==> config.mk <==
export PLATFORM = ihp-sg13g2
export DESIGN_NAME = shift_arb_ctrl_flat
export DESIGN_NICKNAME = d
export VERILOG_FILES = /design/src/rtl/shift_arb_ctrl_if.sv /design/src/rtl/shift_arb_ctrl.sv /design/src/flat_wrapper.sv
export SDC_FILE = /design/constraint.sdc
export NUM_CORES = 1
export LEC_CHECK = 0
export BUFFER_PORTS_ARGS = -buffer_cell sg13g2_buf_4
export CORE_AREA = 18 18 106 109
export DETAILED_ROUTE_END_ITERATION = 8
export DIE_AREA = 0 0 124 127
export GPL_TIMING_DRIVEN = 1
export PLACE_DENSITY = 0.64
export SLEW_MARGIN = 20
export SYNTH_ARGS = -nofsm -noshare
export SYNTH_HDL_FRONTEND = slang
export SYNTH_SLANG_ARGS = --single-unit
export TNS_END_PERCENT = 10
==> constraint.sdc <==
create_clock -name clk -period 1.61 [get_ports clk]
set_clock_uncertainty 0.2 [all_clocks]
set_input_delay 0.0805 -clock clk [delete_from_list [all_inputs] [get_ports clk]]
set_output_delay 0.0805 -clock clk [all_outputs]
set_load 0.005 [all_outputs]
==> src/rtl/shift_arb_ctrl_if.sv <==
// Bus bundle for shift_arb_ctrl: requester handshake, parallel words,
// serial chain pins and receive results. WIDTH must match the attached
// shift_arb_ctrl instance.
interface shift_arb_ctrl_if #(
  parameter int unsigned WIDTH = 8
);
  logic [1:0]       req;
  logic [WIDTH-1:0] data0;
  logic [WIDTH-1:0] data1;
  logic [1:0]       gnt;
  logic             busy;
  logic             sdo;
  logic             sframe;
  logic             sdi;
  logic [WIDTH-1:0] rx_data;
  logic             rx_valid;
  logic             rx_id;
  logic             rx_perr;

  // Requester / board side: drives requests, words and the returning stream.
  modport master (
    output req, data0, data1, sdi,
    input  gnt, busy, sdo, sframe, rx_data, rx_valid, rx_id, rx_perr
  );

  // Arbiter / sequencer side.
  modport slave (
    input  req, data0, data1, sdi,
    output gnt, busy, sdo, sframe, rx_data, rx_valid, rx_id, rx_perr
  );
endinterface

==> src/rtl/shift_arb_ctrl.sv <==
// shift_arb_ctrl: two-requester round-robin arbiter feeding a shared serial
// shift chain. The granted word is shifted out MSB-first on sdo while the
// returning sdi stream is captured into rx_data.
// Optional feature macro: SHIFT_ARB_CTRL_PARITY_EN appends an even-parity bit
// to every frame and checks the returned one (rx_perr); without it rx_perr
// is tied low.
module shift_arb_ctrl #(
  parameter int unsigned WIDTH = 8,
  parameter int unsigned GAP   = 1
) (
  input  logic           clk,
  input  logic           reset_n,
  shift_arb_ctrl_if.slave bus
);

`ifdef SHIFT_ARB_CTRL_PARITY_EN
  localparam int unsigned FLEN = WIDTH + 1;
`else
  localparam int unsigned FLEN = WIDTH;
`endif
  localparam int unsigned CNT_W    = $clog2(FLEN);
  localparam logic [3:0]  GAP_LOAD = (GAP > 0) ? 4'(GAP - 1) : 4'd0;

  typedef enum logic [1:0] {
    ST_IDLE,
    ST_SHIFT,
    ST_GAP
  } state_t;

  state_t           state;
  logic [FLEN-1:0]  tx_sr;
  logic [FLEN-2:0]  rx_sr;
  logic [CNT_W-1:0] bit_cnt;
  logic [3:0]       gap_cnt;
  logic             owner;
  logic             last;
  logic [WIDTH-1:0] rx_data_r;
  logic             rx_valid_r;
  logic             rx_id_r;

  logic             win;
  logic [1:0]       gnt_c;
  logic [WIDTH-1:0] sel_word;
  logic [FLEN-1:0]  load_frame;
  logic [FLEN-1:0]  rx_full;
  logic [WIDTH-1:0] rx_payload;

  // Round-robin pick: on contention the requester not served last wins.
  always_comb begin
    win   = (bus.req == 2'b11) ? ~last : bus.req[1];
    gnt_c = '0;
    if (reset_n && (state == ST_IDLE) && (bus.req != 2'b00)) begin
      gnt_c[win] = 1'b1;
    end
  end

  // Frame to load on grant and the completed receive word on the last edge.
  always_comb begin
    sel_word = win ? bus.data1 : bus.data0;
`ifdef SHIFT_ARB_CTRL_PARITY_EN
    load_frame = {sel_word, ^sel_word};
`else
    load_frame = sel_word;
`endif
    rx_full    = {rx_sr, bus.sdi};
    rx_payload = rx_full[FLEN-1 -: WIDTH];
  end

`ifdef SHIFT_ARB_CTRL_PARITY_EN
  logic rx_perr_r;
`endif

  // Sequencer FSM with its datapath registers and receive result registers.
  always_ff @(posedge clk or negedge reset_n) begin
    if (!reset_n) begin
      state      <= ST_IDLE;
      tx_sr      <= '0;
      rx_sr      <= '0;
      bit_cnt    <= '0;
      gap_cnt    <= '0;
      owner      <= 1'b0;
      last       <= 1'b1;
      rx_data_r  <= '0;
      rx_valid_r <= 1'b0;
      rx_id_r    <= 1'b0;
`ifdef SHIFT_ARB_CTRL_PARITY_EN
      rx_perr_r  <= 1'b0;
`endif
    end else begin
      rx_valid_r <= 1'b0;
      case (state)
        ST_IDLE: begin
          if (bus.req != 2'b00) begin
            tx_sr   <= load_frame;
            owner   <= win;
            last    <= win;
            bit_cnt <= CNT_W'(FLEN - 1);
            state   <= ST_SHIFT;
          end
        end
        ST_SHIFT: begin
          tx_sr <= {tx_sr[FLEN-2:0], 1'b0};
          rx_sr <= rx_full[FLEN-2:0];
          if (bit_cnt == '0) begin
            rx_data_r  <= rx_payload;
            rx_id_r    <= owner;
            rx_valid_r <= 1'b1;
`ifdef SHIFT_ARB_CTRL_PARITY_EN
            rx_perr_r  <= rx_full[0] ^ (^rx_payload);
`endif
            if (GAP == 0) begin
              state <= ST_IDLE;
            end else begin
              gap_cnt <= GAP_LOAD;
              state   <= ST_GAP;
            end
          end else begin
            bit_cnt <= bit_cnt - CNT_W'(1);
          end
        end
        ST_GAP: begin
          if (gap_cnt == '0) begin
            state <= ST_IDLE;
          end else begin
            gap_cnt <= gap_cnt - 4'd1;
          end
        end
        default: state <= ST_IDLE;
      endcase
    end
  end

  assign bus.gnt      = gnt_c;
  assign bus.busy     = (state != ST_IDLE);
  assign bus.sdo      = (state == ST_SHIFT) & tx_sr[FLEN-1];
  assign bus.sframe   = (state == ST_SHIFT);
  assign bus.rx_data  = rx_data_r;
  assign bus.rx_valid = rx_valid_r;
  assign bus.rx_id    = rx_id_r;
`ifdef SHIFT_ARB_CTRL_PARITY_EN
  assign bus.rx_perr  = rx_perr_r;
`else
  assign bus.rx_perr  = 1'b0;
`endif

endmodule

==> src/flat_wrapper.sv <==
// flat-port wrapper written by rule: the top's interface ports become plain ports
module shift_arb_ctrl_flat 
#(
  parameter int unsigned WIDTH = 8,
  parameter int unsigned GAP   = 1
)
  (clk, reset_n, bus_req, bus_data0, bus_data1, bus_sdi, bus_gnt, bus_busy, bus_sdo, bus_sframe, bus_rx_data, bus_rx_valid, bus_rx_id, bus_rx_perr);
  shift_arb_ctrl_if #(.WIDTH(WIDTH)) bus_i ();
  input  logic clk;
  input  logic reset_n;
  input wire logic [$bits(bus_i.req)-1:0] bus_req;
  input wire logic [$bits(bus_i.data0)-1:0] bus_data0;
  input wire logic [$bits(bus_i.data1)-1:0] bus_data1;
  input wire logic [$bits(bus_i.sdi)-1:0] bus_sdi;
  output wire logic [$bits(bus_i.gnt)-1:0] bus_gnt;
  output wire logic [$bits(bus_i.busy)-1:0] bus_busy;
  output wire logic [$bits(bus_i.sdo)-1:0] bus_sdo;
  output wire logic [$bits(bus_i.sframe)-1:0] bus_sframe;
  output wire logic [$bits(bus_i.rx_data)-1:0] bus_rx_data;
  output wire logic [$bits(bus_i.rx_valid)-1:0] bus_rx_valid;
  output wire logic [$bits(bus_i.rx_id)-1:0] bus_rx_id;
  output wire logic [$bits(bus_i.rx_perr)-1:0] bus_rx_perr;
  assign bus_i.req = bus_req;
  assign bus_i.data0 = bus_data0;
  assign bus_i.data1 = bus_data1;
  assign bus_i.sdi = bus_sdi;
  assign bus_gnt = bus_i.gnt;
  assign bus_busy = bus_i.busy;
  assign bus_sdo = bus_i.sdo;
  assign bus_sframe = bus_i.sframe;
  assign bus_rx_data = bus_i.rx_data;
  assign bus_rx_valid = bus_i.rx_valid;
  assign bus_rx_id = bus_i.rx_id;
  assign bus_rx_perr = bus_i.rx_perr;
  shift_arb_ctrl #(.WIDTH(WIDTH), .GAP(GAP)) u_core (.clk(clk), .reset_n(reset_n), .bus(bus_i));
endmodule
==> results.sh, run 1 <==
export IMPL_post_layout_nonfiller_instances=222
export IMPL_synth_xor_area_frac=0
export IMPL_cts_inserted_buffers=9
export IMPL_power_density_cell_area_nw_per_um2=784
export IMPL_max_freq_mhz=689
export IMPL_gp_congestion=0.522
export IMPL_fanout_violations=0
export IMPL_run_status="finished, final reports clean"
export IMPL_grt_start_max_net_pins=9
export IMPL_crit_arrival_ps=1170
export IMPL_category_of_the_critical_setup_timing_path="reg2out"
export IMPL_syn_to_final_growth_pct=33.8
export IMPL_min_period_ps=1450
export IMPL_hpwl_um=3840
export IMPL_grt_use_metal2=0.120
export IMPL_synthSimpleGateAreaFrac=0.0830
export IMPL_power_report_internal_total_mw=2.46
export IMPL_cts_root_buf="sg13g2_buf_4"
export IMPL_worstSkewPairLatency_ps=220
export IMPL_postRouteWirelength_um=5080
export IMPL_drc_errors=0
export IMPL_num_tap_cells=0
export IMPL_synth_mux_area_fraction=0.165
export IMPL_timing_critical_path_buf_inv=4
export IMPL_min_delay_path_class="in2reg"
export IMPL_critical_path_cell_chain="nand2b_2, inv_4, buf_1, buf_2, and2_1, buf_4"
export IMPL_std_cell_rows=23
export IMPL_critPathCaptureType="primary output"
export IMPL_rsz_0062_raised_after_global_routing="false"
export IMPL_power_share_sequential=0.594
export IMPL_layout_worst_path_cycle_share=0.901
export IMPL_worst_slew_margin_rel=0.893
export IMPL_synth_seq_area_share=0.593
export IMPL_p_switching_uw=658
export IMPL_final_critical_path_setup_slack_ps=159
export IMPL_sw_frac_of_total=0.211
export IMPL_cap_violations=0
export IMPL_timing_hold_ws_ps=6.50
export IMPL_die_x_um=124
export IMPL_n_antenna_cell=0
export IMPL_die_area_sq_um=15700
export IMPL_antenna_found_initial=0
export IMPL_finalNetCount=241
export IMPL_grt_use_metal4=0
export IMPL_post_drt_wl_per_cell_um=22.9
export IMPL_report_final_hold_viol_count=0
export IMPL_globalRoute_busiestLayer="Metal2"
export IMPL_grtUsageTotal=0.0473
export IMPL_setup_violations_final=0
export IMPL_portBuffers=35
export IMPL_worst_path_dominant_cell_family="buffers and inverters"
export IMPL_fraction_of_the_mapped_netlist_area_in_compound_gates=0.0847
export IMPL_peakVddDrop_mv=4.65
export IMPL_initial_standard_cell_utilization_of_the_core=0.392
export IMPL_antenna_violating_nets_post_route=0
export IMPL_dr_wl_metal3_um=2400
export IMPL_synth_area_per_cell_sq_um=20.1
export IMPL_nFillCells=405
export IMPL_fp_coreArea_sq_um=7600
export IMPL_crit_required_ps=1330
export IMPL_critical_path_max_stage_delay_ps=190
export IMPL_use_metal3=0.0756
export IMPL_cellLeakagePower_nw=259
export IMPL_clock_tree_from_tritoncts="built"
export IMPL_dp_worst_setup_slack_ps=324
export IMPL_cts_buffer_depth=2
export IMPL_vias=1227
export IMPL_sink_count_of_the_clock_tree=36
export IMPL_fin_setup_tns_ps=0
export IMPL_path_max_fanout=8
export IMPL_cell_area_after_technology_mapping_sq_um=2970
export IMPL_globalRouteOverflowTotal=0
export IMPL_vias_per_cell=5.53
export IMPL_synth_seq_cells=36
export IMPL_cts_max_level=3
export IMPL_power_frac_comb=0.272
export IMPL_cts_reportedPaths_clkPinSlew_ps=40
export IMPL_worst_slew_pin_slew_ps=269
export IMPL_pin_count=37
export IMPL_dpl_cell_count=188
export IMPL_die_span_in_y_um=127
export IMPL_critical_path_startpoint_type="flip-flop"
export IMPL_syn_inst_count=148
export IMPL_grt_pass1_vias=1292
export IMPL_slew_viol_final=0
export IMPL_wl_metal2_um=2620
export IMPL_drtIter0Drc=39
export IMPL_synth_distinct_cells=22
export IMPL_number_of_synthesis_warnings=1
export IMPL_finalCoreUtilization=0.524
export IMPL_first_pass_grt_wire_length_um=8160
export IMPL_main_combinational_cell_family_by_area_after_synthesis="multiplexers"
export IMPL_synthesis_nets=169
export IMPL_first_pass_iteration_count_of_the_detailed_router=4
export IMPL_metal4RoutedLength_um=57
export IMPL_drive_above_1_share=0.230
export IMPL_p_clk_frac=0.133
export IMPL_crit_path_top_delay_cell="sg13g2_dfrbpq_1"
==> registers in the layout (all words and copies together), names as in the netlist <==
name                 cells
u_core.bus.rx_valid      1
u_core.bus.rx_data       8
u_core.bus.rx_id         1
u_core.tx_sr             8
u_core.gap_cnt           4
u_core.owner             1
u_core.bit_cnt           3
u_core.last              1
u_core.state             2
u_core.rx_sr             7
==> tightest hold or removal path: stages <==
cell and delay [ps]:
sg13g2_buf_4 60, sg13g2_o21ai_1 80, sg13g2_buf_8 110, sg13g2_o21ai_1 60
==> layout by cell type, fill, tap and decap left out <==
cell type / count
sg13g2_buf_4: 44
sg13g2_dfrbpq_1: 36
sg13g2_mux2_1: 27
sg13g2_inv_1: 24
sg13g2_dlygate4sd3_1: 18
sg13g2_o21ai_1: 16
sg13g2_buf_1: 12
sg13g2_nor3_1: 9
sg13g2_a22oi_1: 7
sg13g2_or2_1: 5
sg13g2_nor2_1: 5
sg13g2_nand3_1: 3
sg13g2_buf_2: 3
sg13g2_and2_1: 2
sg13g2_nand2_1: 2
sg13g2_a21oi_1: 2
sg13g2_nand2b_2: 1
sg13g2_inv_4: 1
sg13g2_inv_2: 1
sg13g2_nand2b_1: 1
sg13g2_a21o_1: 1
sg13g2_tielo: 1
sg13g2_buf_8: 1
==> per-stage QoR <==
step	total power, mW	cell area, sq um
2_1_floorplan	2.34	2970
3_3_place_gp	2.65	3510
3_5_place_dp	2.69	3510
4_1_cts	3.15	3950
5_1_grt	3.30	3980
6_report	3.12	3980
==> layer usage <==
| layer | part of all wire | vias up |
|---|---|---|
| Metal2 | 0.52 | 544 |
| Metal1 | - | 670 |
| Metal4 | 0.011 | 0 |
| Metal3 | 0.47 | 13 |
| Metal5 | 0 | - |
==> timing repair <==
action	4_1_cts	5_1_grt
resized for setup	0	1
setup buffers	0	3
hold buffers	18	0
setup endpoints to repair	0	3
hold endpoints to repair	16	0
==> path summary, 6_finish.rpt <==
kind,slack [ps],end,startpoint,cells after the start
max,160,bus_sdo,u_core.state[1]$_DFFE_PN0P_,6
min,7,u_core.owner$_DFFE_PN0P_,bus_req[1],4
max reg2reg,160,u_core.tx_sr[0]$_DFFE_PN0P_,u_core.last$_DFFE_PN1P_,5
min reg2reg,100,u_core.tx_sr[0]$_DFFE_PN0P_,u_core.tx_sr[0]$_DFFE_PN0P_,2
max in group asynchronous,490,u_core.rx_sr[0]$_DFFE_PN0P_,reset_n,4
min in group asynchronous,240,u_core.last$_DFFE_PN1P_,reset_n,2
==> power by group through the flow <==
| stage | Combinational [mW] | Clock [mW] | Sequential (mW) |
|---|---|---|---|
| after floorplan | 0.517 | 0 | 1.83 |
| after global placement | 0.792 | 0 | 1.86 |
| after detailed placement | 0.812 | 0 | 1.87 |
| after CTS | 0.851 | 0.434 | 1.86 |
| after global routing | 0.931 | 0.476 | 1.89 |
| final | 0.850 | 0.415 | 1.85 |
==> synthesized netlist by cell type <==
cell type	n	area [sq um]
sg13g2_inv_4	1	10.9
sg13g2_buf_8	1	23.6
sg13g2_buf_1	3	21.8
sg13g2_inv_2	1	7.26
sg13g2_a21oi_1	2	18.1
sg13g2_a21o_1	1	12.7
sg13g2_nand2b_2	1	14.5
sg13g2_nor3_1	9	81.6
sg13g2_tielo	1	7.26
sg13g2_nand2b_1	1	9.07
sg13g2_buf_4	1	14.5
sg13g2_nor2_1	5	36.3
sg13g2_and2_1	2	18.1
sg13g2_nand2_1	2	14.5
sg13g2_buf_2	3	27.2
sg13g2_or2_1	5	45.4
sg13g2_inv_1	20	109
sg13g2_nand3_1	3	27.2
sg13g2_dfrbpq_1	36	1760
sg13g2_o21ai_1	16	145
sg13g2_a22oi_1	7	75.9
sg13g2_mux2_1	27	490
==> cell type report <==
class | count | area, sq um | area share
Tie cell | 1 | 7.26 | 0.00182
Timing Repair Buffer | 69 | 940 | 0.236
Inverter | 22 | 127 | 0.0319
Multi-Input combinational cell | 81 | 989 | 0.249
Clock inverter | 4 | 21.8 | 0.00547
Sequential cell | 36 | 1760 | 0.443
Clock buffer | 9 | 131 | 0.0328
==> cells by family after synthesis <==
| kind of cell | after synthesis |
|---|---|
| other | 1 |
| flip-flops | 36 |
| buffers and inverters | 30 |
| multiplexers | 27 |
| AO/OA/AOI/OAI | 26 |
| AND/OR/NAND/NOR | 28 |
Power figures use the tool's default switching activity.
==> run 2, diff against run 1 <==
--- a/config.mk
+++ b/config.mk
@@ -11,6 +11,7 @@
 export DIE_AREA = 0 0 124 127
 export GPL_TIMING_DRIVEN = 1
 export PLACE_DENSITY = 0.64
+export REMOVE_ABC_BUFFERS = 1
 export SLEW_MARGIN = 20
 export SYNTH_ARGS = -nofsm -noshare
 export SYNTH_HDL_FRONTEND = slang
==> run 2 against run 1 <==
  * Flip-flop and latch count unchanged
  * Wire length down 2.1%
  * Global-route usage rose by 0.10 points
  * Sequential power about the same
  * Via count is 2.4% lower
  * Critical path depth is 1 lower
  * Total power is 0.25% lower
  * Utilization shrank 0.43 points
  * First-iteration DRC count fell by 5.1%
  * Non-clock buffer count fell by 3
  * Critical path type is now reg2reg
  * Largest power group unchanged
==> results.sh, run 2 (synthesized netlist as in run 1, its figures left out) <==
export IMPL_run_status="finished, final reports clean"
export IMPL_std_cell_rows=23
export IMPL_grtUsageTotal=0.0484
export IMPL_category_of_the_critical_setup_timing_path="reg2reg"
export IMPL_worst_slew_pin_slew_ps=311
export IMPL_cts_inserted_buffers=9
export IMPL_dpl_cell_count=188
export IMPL_hpwl_um=3940
export IMPL_crit_arrival_ps=1390
export IMPL_setup_worst_path_end="u_core.tx_sr[6]$_DFFE_PN0P_"
export IMPL_fin_area_sq_um=3950
export IMPL_fp_coreArea_sq_um=7600
export IMPL_drive_above_1_share=0.228
export IMPL_most_common_layout_cells="sg13g2_buf_4, sg13g2_dfrbpq_1, sg13g2_mux2_1"
export IMPL_cts_setup_buffers=0
export IMPL_max_freq_mhz=663
export IMPL_cts_root_buf="sg13g2_buf_4"
export IMPL_pin_count=37
export IMPL_gp_congestion=0.554
export IMPL_antenna_violating_nets_post_route=0
export IMPL_crit_required_ps=1500
export IMPL_layout_worst_path_cycle_share=0.937
export IMPL_die_span_in_y_um=127
export IMPL_power_density_cell_area_nw_per_um2=788
export IMPL_die_area_sq_um=15700
export IMPL_nFillCells=421
export IMPL_die_x_um=124
export IMPL_slew_viol_final=0
export IMPL_finalNetCount=238
export IMPL_final_critical_path_setup_slack_ps=102
export IMPL_final_common_cell="sg13g2_buf_4"
export IMPL_grt_start_max_net_pins=9
export IMPL_min_period_ps=1510
export IMPL_r2r_start="u_core.last$_DFFE_PN1P_"
export IMPL_cts_max_level=3
export IMPL_cellLeakagePower_nw=257
export IMPL_cap_violations=0
export IMPL_first_pass_iteration_count_of_the_detailed_router=5
export IMPL_initial_standard_cell_utilization_of_the_core=0.392
export IMPL_first_pass_grt_wire_length_um=8420
export IMPL_cts_buffer_depth=2
export IMPL_worstSkewPairLatency_ps=220
export IMPL_globalRouteOverflowTotal=0
export IMPL_sink_count_of_the_clock_tree=36
export IMPL_dp_worst_setup_slack_ps=295
export IMPL_finalCoreUtilization=0.520
export IMPL_fanout_violations=0
export IMPL_antenna_found_initial=0
export IMPL_path_max_fanout=8
export IMPL_placement_cell_area_sq_um=3500
export IMPL_critPathCaptureType="flip-flop"
export IMPL_grt_pass1_vias=1323
export IMPL_clock_tree_from_tritoncts="built"
export IMPL_worst_slew_margin_rel=0.876
export IMPL_critical_path_startpoint_type="flip-flop"
export IMPL_peakVddDrop_mv=6.39
export IMPL_rsz_0062_raised_after_global_routing="false"
export IMPL_crit_reg2reg_capture="u_core.tx_sr[6]$_DFFE_PN0P_"
export IMPL_portBuffers=35
export IMPL_worst_r2r_cell_count=5
export IMPL_report_final_hold_viol_count=0
export IMPL_reg2reg_setup_slack_ps=100
export IMPL_vias_per_cell=5.47
export IMPL_setup_violations_final=0
export IMPL_min_delay_path_class="in2async"
export IMPL_vias=1197
export IMPL_cts_reportedPaths_clkPinSlew_ps=40
export IMPL_drc_errors=0
export IMPL_syn_to_final_growth_pct=32.7
export IMPL_post_layout_nonfiller_instances=219
export IMPL_post_drt_wl_per_cell_um=22.7
export IMPL_drtIter0Drc=37
export IMPL_fin_setup_tns_ps=0
export IMPL_n_antenna_cell=0
export IMPL_num_tap_cells=0
export IMPL_postRouteWirelength_um=4970
export IMPL_worstSetupStartpoint="u_core.last$_DFFE_PN1P_"
[run 2: worst min path at each step]
stage,start,endpoint,slack [ps],depth (start not counted)
after floorplan,reset_n,u_core.bit_cnt[0]$_DFFE_PN0P_,-20,0
after global placement,u_core.tx_sr[0]$_DFFE_PN0P_,u_core.tx_sr[0]$_DFFE_PN0P_,80,2
after detailed placement,bus_sdi,u_core.rx_sr[0]$_DFFE_PN0P_,80,2
after CTS,reset_n,u_core.state[1]$_DFFE_PN0P_,40,2
after global routing,reset_n,u_core.state[1]$_DFFE_PN0P_,40,2
final,reset_n,u_core.state[1]$_DFFE_PN0P_,40,2
[run 2: metrics by stage]
step                hold slack, ps  power [mW]
floorplan                    -22.5        2.30
global placement              78.6        2.65
detailed placement            80.5        2.68
CTS                           39.2        3.14
global route                  41.3        3.29
finish                        39.5        3.11
[run 2: worst max-delay path, cell delays in order (launching register included)]
cell	delay, ps
sg13g2_dfrbpq_1	180
sg13g2_o21ai_1	160
sg13g2_buf_2	190
sg13g2_mux2_1	180
sg13g2_dlygate4sd3_1	380
sg13g2_o21ai_1	80
[run 2: cell type report]
type	instances	area [sq um]	area share
inverter	22	127	0.0322
sequential	36	1760	0.447
clock inverter	4	21.8	0.00552
timing repair buffer	66	907	0.230
multi-input combinational	81	989	0.251
tie	1	7.26	0.00184
clock buffer	9	131	0.0331
[run 2: routing by layer]
layer	GRT usage	routed length, um	up-vias
Metal5	0	12	-
Metal4	0	21	2
Metal3	0.0769	2240	16
Metal2	0.123	2700	514
Metal1	-	-	665
[run 2: report_power, final]
| group | total [mW] | internal [mW] | switching [mW] |
|---|---|---|---|
| clock | 0.406 | 0.212 | 0.194 |
| sequential | 1.85 | 1.72 | 0.137 |
| combinational | 0.851 | 0.540 | 0.311 |
[run 2: what timing repair did]
item	in CTS	in global routing
hold endpoints to repair	11	0
hold buffers	18	0
endpoints found under the setup margin	0	8
resized for setup	0	2
==> run 3, diff against run 2 <==
--- a/config.mk
+++ b/config.mk
@@ -6,9 +6,9 @@
 export NUM_CORES = 1
 export LEC_CHECK = 0
 export BUFFER_PORTS_ARGS = -buffer_cell sg13g2_buf_4
-export CORE_AREA = 18 18 106 109
+export CORE_AREA = 20 20 108 111
 export DETAILED_ROUTE_END_ITERATION = 8
-export DIE_AREA = 0 0 124 127
+export DIE_AREA = 0 0 128 131
 export GPL_TIMING_DRIVEN = 1
 export PLACE_DENSITY = 0.64
 export REMOVE_ABC_BUFFERS = 1
==> run 3 against run 2 <==
  * Final cell count is 0.46% higher
  * Non-clock buffer count is 1 higher
  * Maximum frequency is 2.1% higher
  * Combinational power fell by 2.6%
  * Clock power up 1%
  * Count of clock-buffer cells in the layout unchanged
  * Via count grew 1.6%
  * Design area grew 0.23%
  * Worst hold slack better by 1.5 ps
  * Largest power group unchanged
  * Flip-flop and latch count unchanged
  * Critical endpoint is now bus_sdo
  * Global-route usage fell by 0.33 points
  * Wire length increased by 6.9%
==> results.sh, run 3 (synthesized netlist as in run 1, its figures left out) <==
export IMPL_run_status="finished, final reports clean"
export IMPL_nFillCells=420
export IMPL_peakVddDrop_mv=3.62
export IMPL_hold_worst_path_end="u_core.state[0]$_DFFE_PN0P_"
export IMPL_crit_arrival_ps=1200
export IMPL_fin_setup_tns_ps=0
export IMPL_worstSkewPairLatency_ps=220
export IMPL_dr_wl_metal3_um=2410
export IMPL_placement_cell_area_sq_um=3490
export IMPL_grtUsageTotal=0.0451
export IMPL_portBuffers=35
export IMPL_pin_count=37
export IMPL_num_tap_cells=0
export IMPL_die_span_in_y_um=131
export IMPL_die_area_sq_um=16800
export IMPL_register_area_sq_um=1760
export IMPL_critPathCaptureType="primary output"
export IMPL_drtIter0Drc=44
export IMPL_cts_setup_buffers=0
export IMPL_antenna_violating_nets_post_route=0
export IMPL_drive_above_1_share=0.223
export IMPL_crit_path_top_delay_cell="sg13g2_buf_1"
export IMPL_critical_path_startpoint_type="flip-flop"
export IMPL_rsz_0062_raised_after_global_routing="false"
export IMPL_whs_path_depth=4
export IMPL_metal4RoutedLength_um=40
export IMPL_worst_r2r_cell_count=4
export IMPL_fanout_violations=0
export IMPL_setup_violations_final=0
export IMPL_wl_metal2_um=2870
export IMPL_finalNetCount=239
export IMPL_max_freq_mhz=677
export IMPL_path_max_fanout=8
export IMPL_layout_worst_path_cycle_share=0.917
export IMPL_cts_buffer_depth=2
export IMPL_cts_root_buf="sg13g2_buf_4"
export IMPL_syn_to_final_growth_pct=33.0
export IMPL_cts_max_level=3
export IMPL_cellLeakagePower_nw=259
export IMPL_min_delay_path_class="in2reg"
export IMPL_vias_per_cell=5.53
export IMPL_first_pass_grt_wire_length_um=8270
export IMPL_final_common_cell="sg13g2_buf_4"
export IMPL_grt_start_max_net_pins=9
export IMPL_critical_path_cell_chain="nand2b_2, inv_4, buf_1, buf_2, and2_1, buf_4"
export IMPL_cts_inserted_buffers=9
export IMPL_p_total_mw=3.09
export IMPL_cap_violations=0
export IMPL_timing_hold_ws_ps=41.0
export IMPL_multiInputGateArea_sq_um=989
export IMPL_min_period_ps=1480
export IMPL_post_layout_nonfiller_instances=220
export IMPL_globalRouteOverflowTotal=0
export IMPL_post_drt_wl_per_cell_um=24.2
export IMPL_initial_standard_cell_utilization_of_the_core=0.389
export IMPL_grt_pass1_vias=1318
export IMPL_worst_slew_margin_rel=0.895
export IMPL_die_x_um=128
export IMPL_reg2reg_setup_slack_ps=190
export IMPL_first_pass_iteration_count_of_the_detailed_router=4
export IMPL_clock_tree_from_tritoncts="built"
export IMPL_report_final_hold_viol_count=0
export IMPL_drc_errors=0
export IMPL_postRouteWirelength_um=5320
export IMPL_sink_count_of_the_clock_tree=36
export IMPL_slew_viol_final=0
export IMPL_fin_area_sq_um=3960
export IMPL_gp_congestion=0.545
export IMPL_hpwl_um=3960
export IMPL_cts_reportedPaths_clkPinSlew_ps=40
export IMPL_power_density_cell_area_nw_per_um2=782
export IMPL_vias=1216
export IMPL_antenna_found_initial=0
export IMPL_worst_slew_pin_slew_ps=264
export IMPL_most_common_layout_cells="sg13g2_buf_4, sg13g2_dfrbpq_1, sg13g2_mux2_1"
export IMPL_std_cell_rows=23
export IMPL_r2r_start="u_core.last$_DFFE_PN1P_"
export IMPL_crit_reg2reg_capture="u_core.tx_sr[1]$_DFFE_PN0P_"
export IMPL_n_antenna_cell=0
export IMPL_min_delay_start="bus_req[0]"
export IMPL_crit_required_ps=1330
export IMPL_fp_coreArea_sq_um=7640
export IMPL_critical_path_max_stage_delay_ps=200
export IMPL_category_of_the_critical_setup_timing_path="reg2out"
export IMPL_dpl_cell_count=188
## run 3: cell types whose count changed in the layout (fill, tap and decap cells not counted), sizes merged
cell	before	now
dlygate4sd3	18	19
## run 3: layout make-up
cell class / instances / share of cell area
tie cells: 1 / 0.00183
flip-flops and latches: 36 / 0.446
repair buffers: 67 / 0.232
clock inverters: 4 / 0.00550
multi-input cells: 81 / 0.250
clock buffers: 9 / 0.0330
inverters: 22 / 0.0321
## run 3: report_power, final
| part | total [mW] | internal [mW] | switching [mW] |
|---|---|---|---|
| sequential | 1.86 | 1.72 | 0.140 |
| combinational | 0.829 | 0.519 | 0.309 |
| clock | 0.410 | 0.212 | 0.198 |
## run 3: worst max-delay path, delay by kind of cell (launching register included)
kind | cells | cell delay, ps
simple gates | 2 | 280
flops | 1 | 190
buf+inv | 4 | 510
## run 3: through the flow
step / utilization / setup slack, ps
2_1_floorplan: - / 90.2
3_3_place_gp: 0.457 / 347
3_5_place_dp: 0.457 / 295
4_1_cts: 0.518 / 72.0
5_1_grt: 0.518 / 51.7
6_report: 0.518 / 133
## run 3: routing by layer
metal   up-vias  track usage  part of all wire
Metal5        -            0                 0
Metal4        0            0            0.0075
Metal3       13       0.0715              0.45
Metal2      536        0.113              0.54
Metal1      667            -                 -
## run 3: worst max path at each step
| stage | to | from | slack, ps | cells past startpoint |
|---|---|---|---|---|
| floorplan | u_core.gap_cnt[1]$_DFFE_PN0P_ | u_core.state[1]$_DFFE_PN0P_ | 90 | 5 |
| global placement | bus_sdo | u_core.state[1]$_DFFE_PN0P_ | 350 | 6 |
| detailed placement | u_core.tx_sr[6]$_DFFE_PN0P_ | u_core.state[1]$_DFFE_PN0P_ | 290 | 6 |
| CTS | bus_sdo | u_core.state[1]$_DFFE_PN0P_ | 70 | 6 |
| global route | bus_sdo | u_core.state[1]$_DFFE_PN0P_ | 50 | 6 |
| finish | bus_sdo | u_core.state[1]$_DFFE_PN0P_ | 130 | 6 |
## run 3: repair_timing
action / 4_1_cts / 5_1_grt
endpoints found under the setup margin: 0 / 1
hold buffers: 19 / 0
endpoints found under the hold margin: 13 / 0
resized for setup: 0 / 1
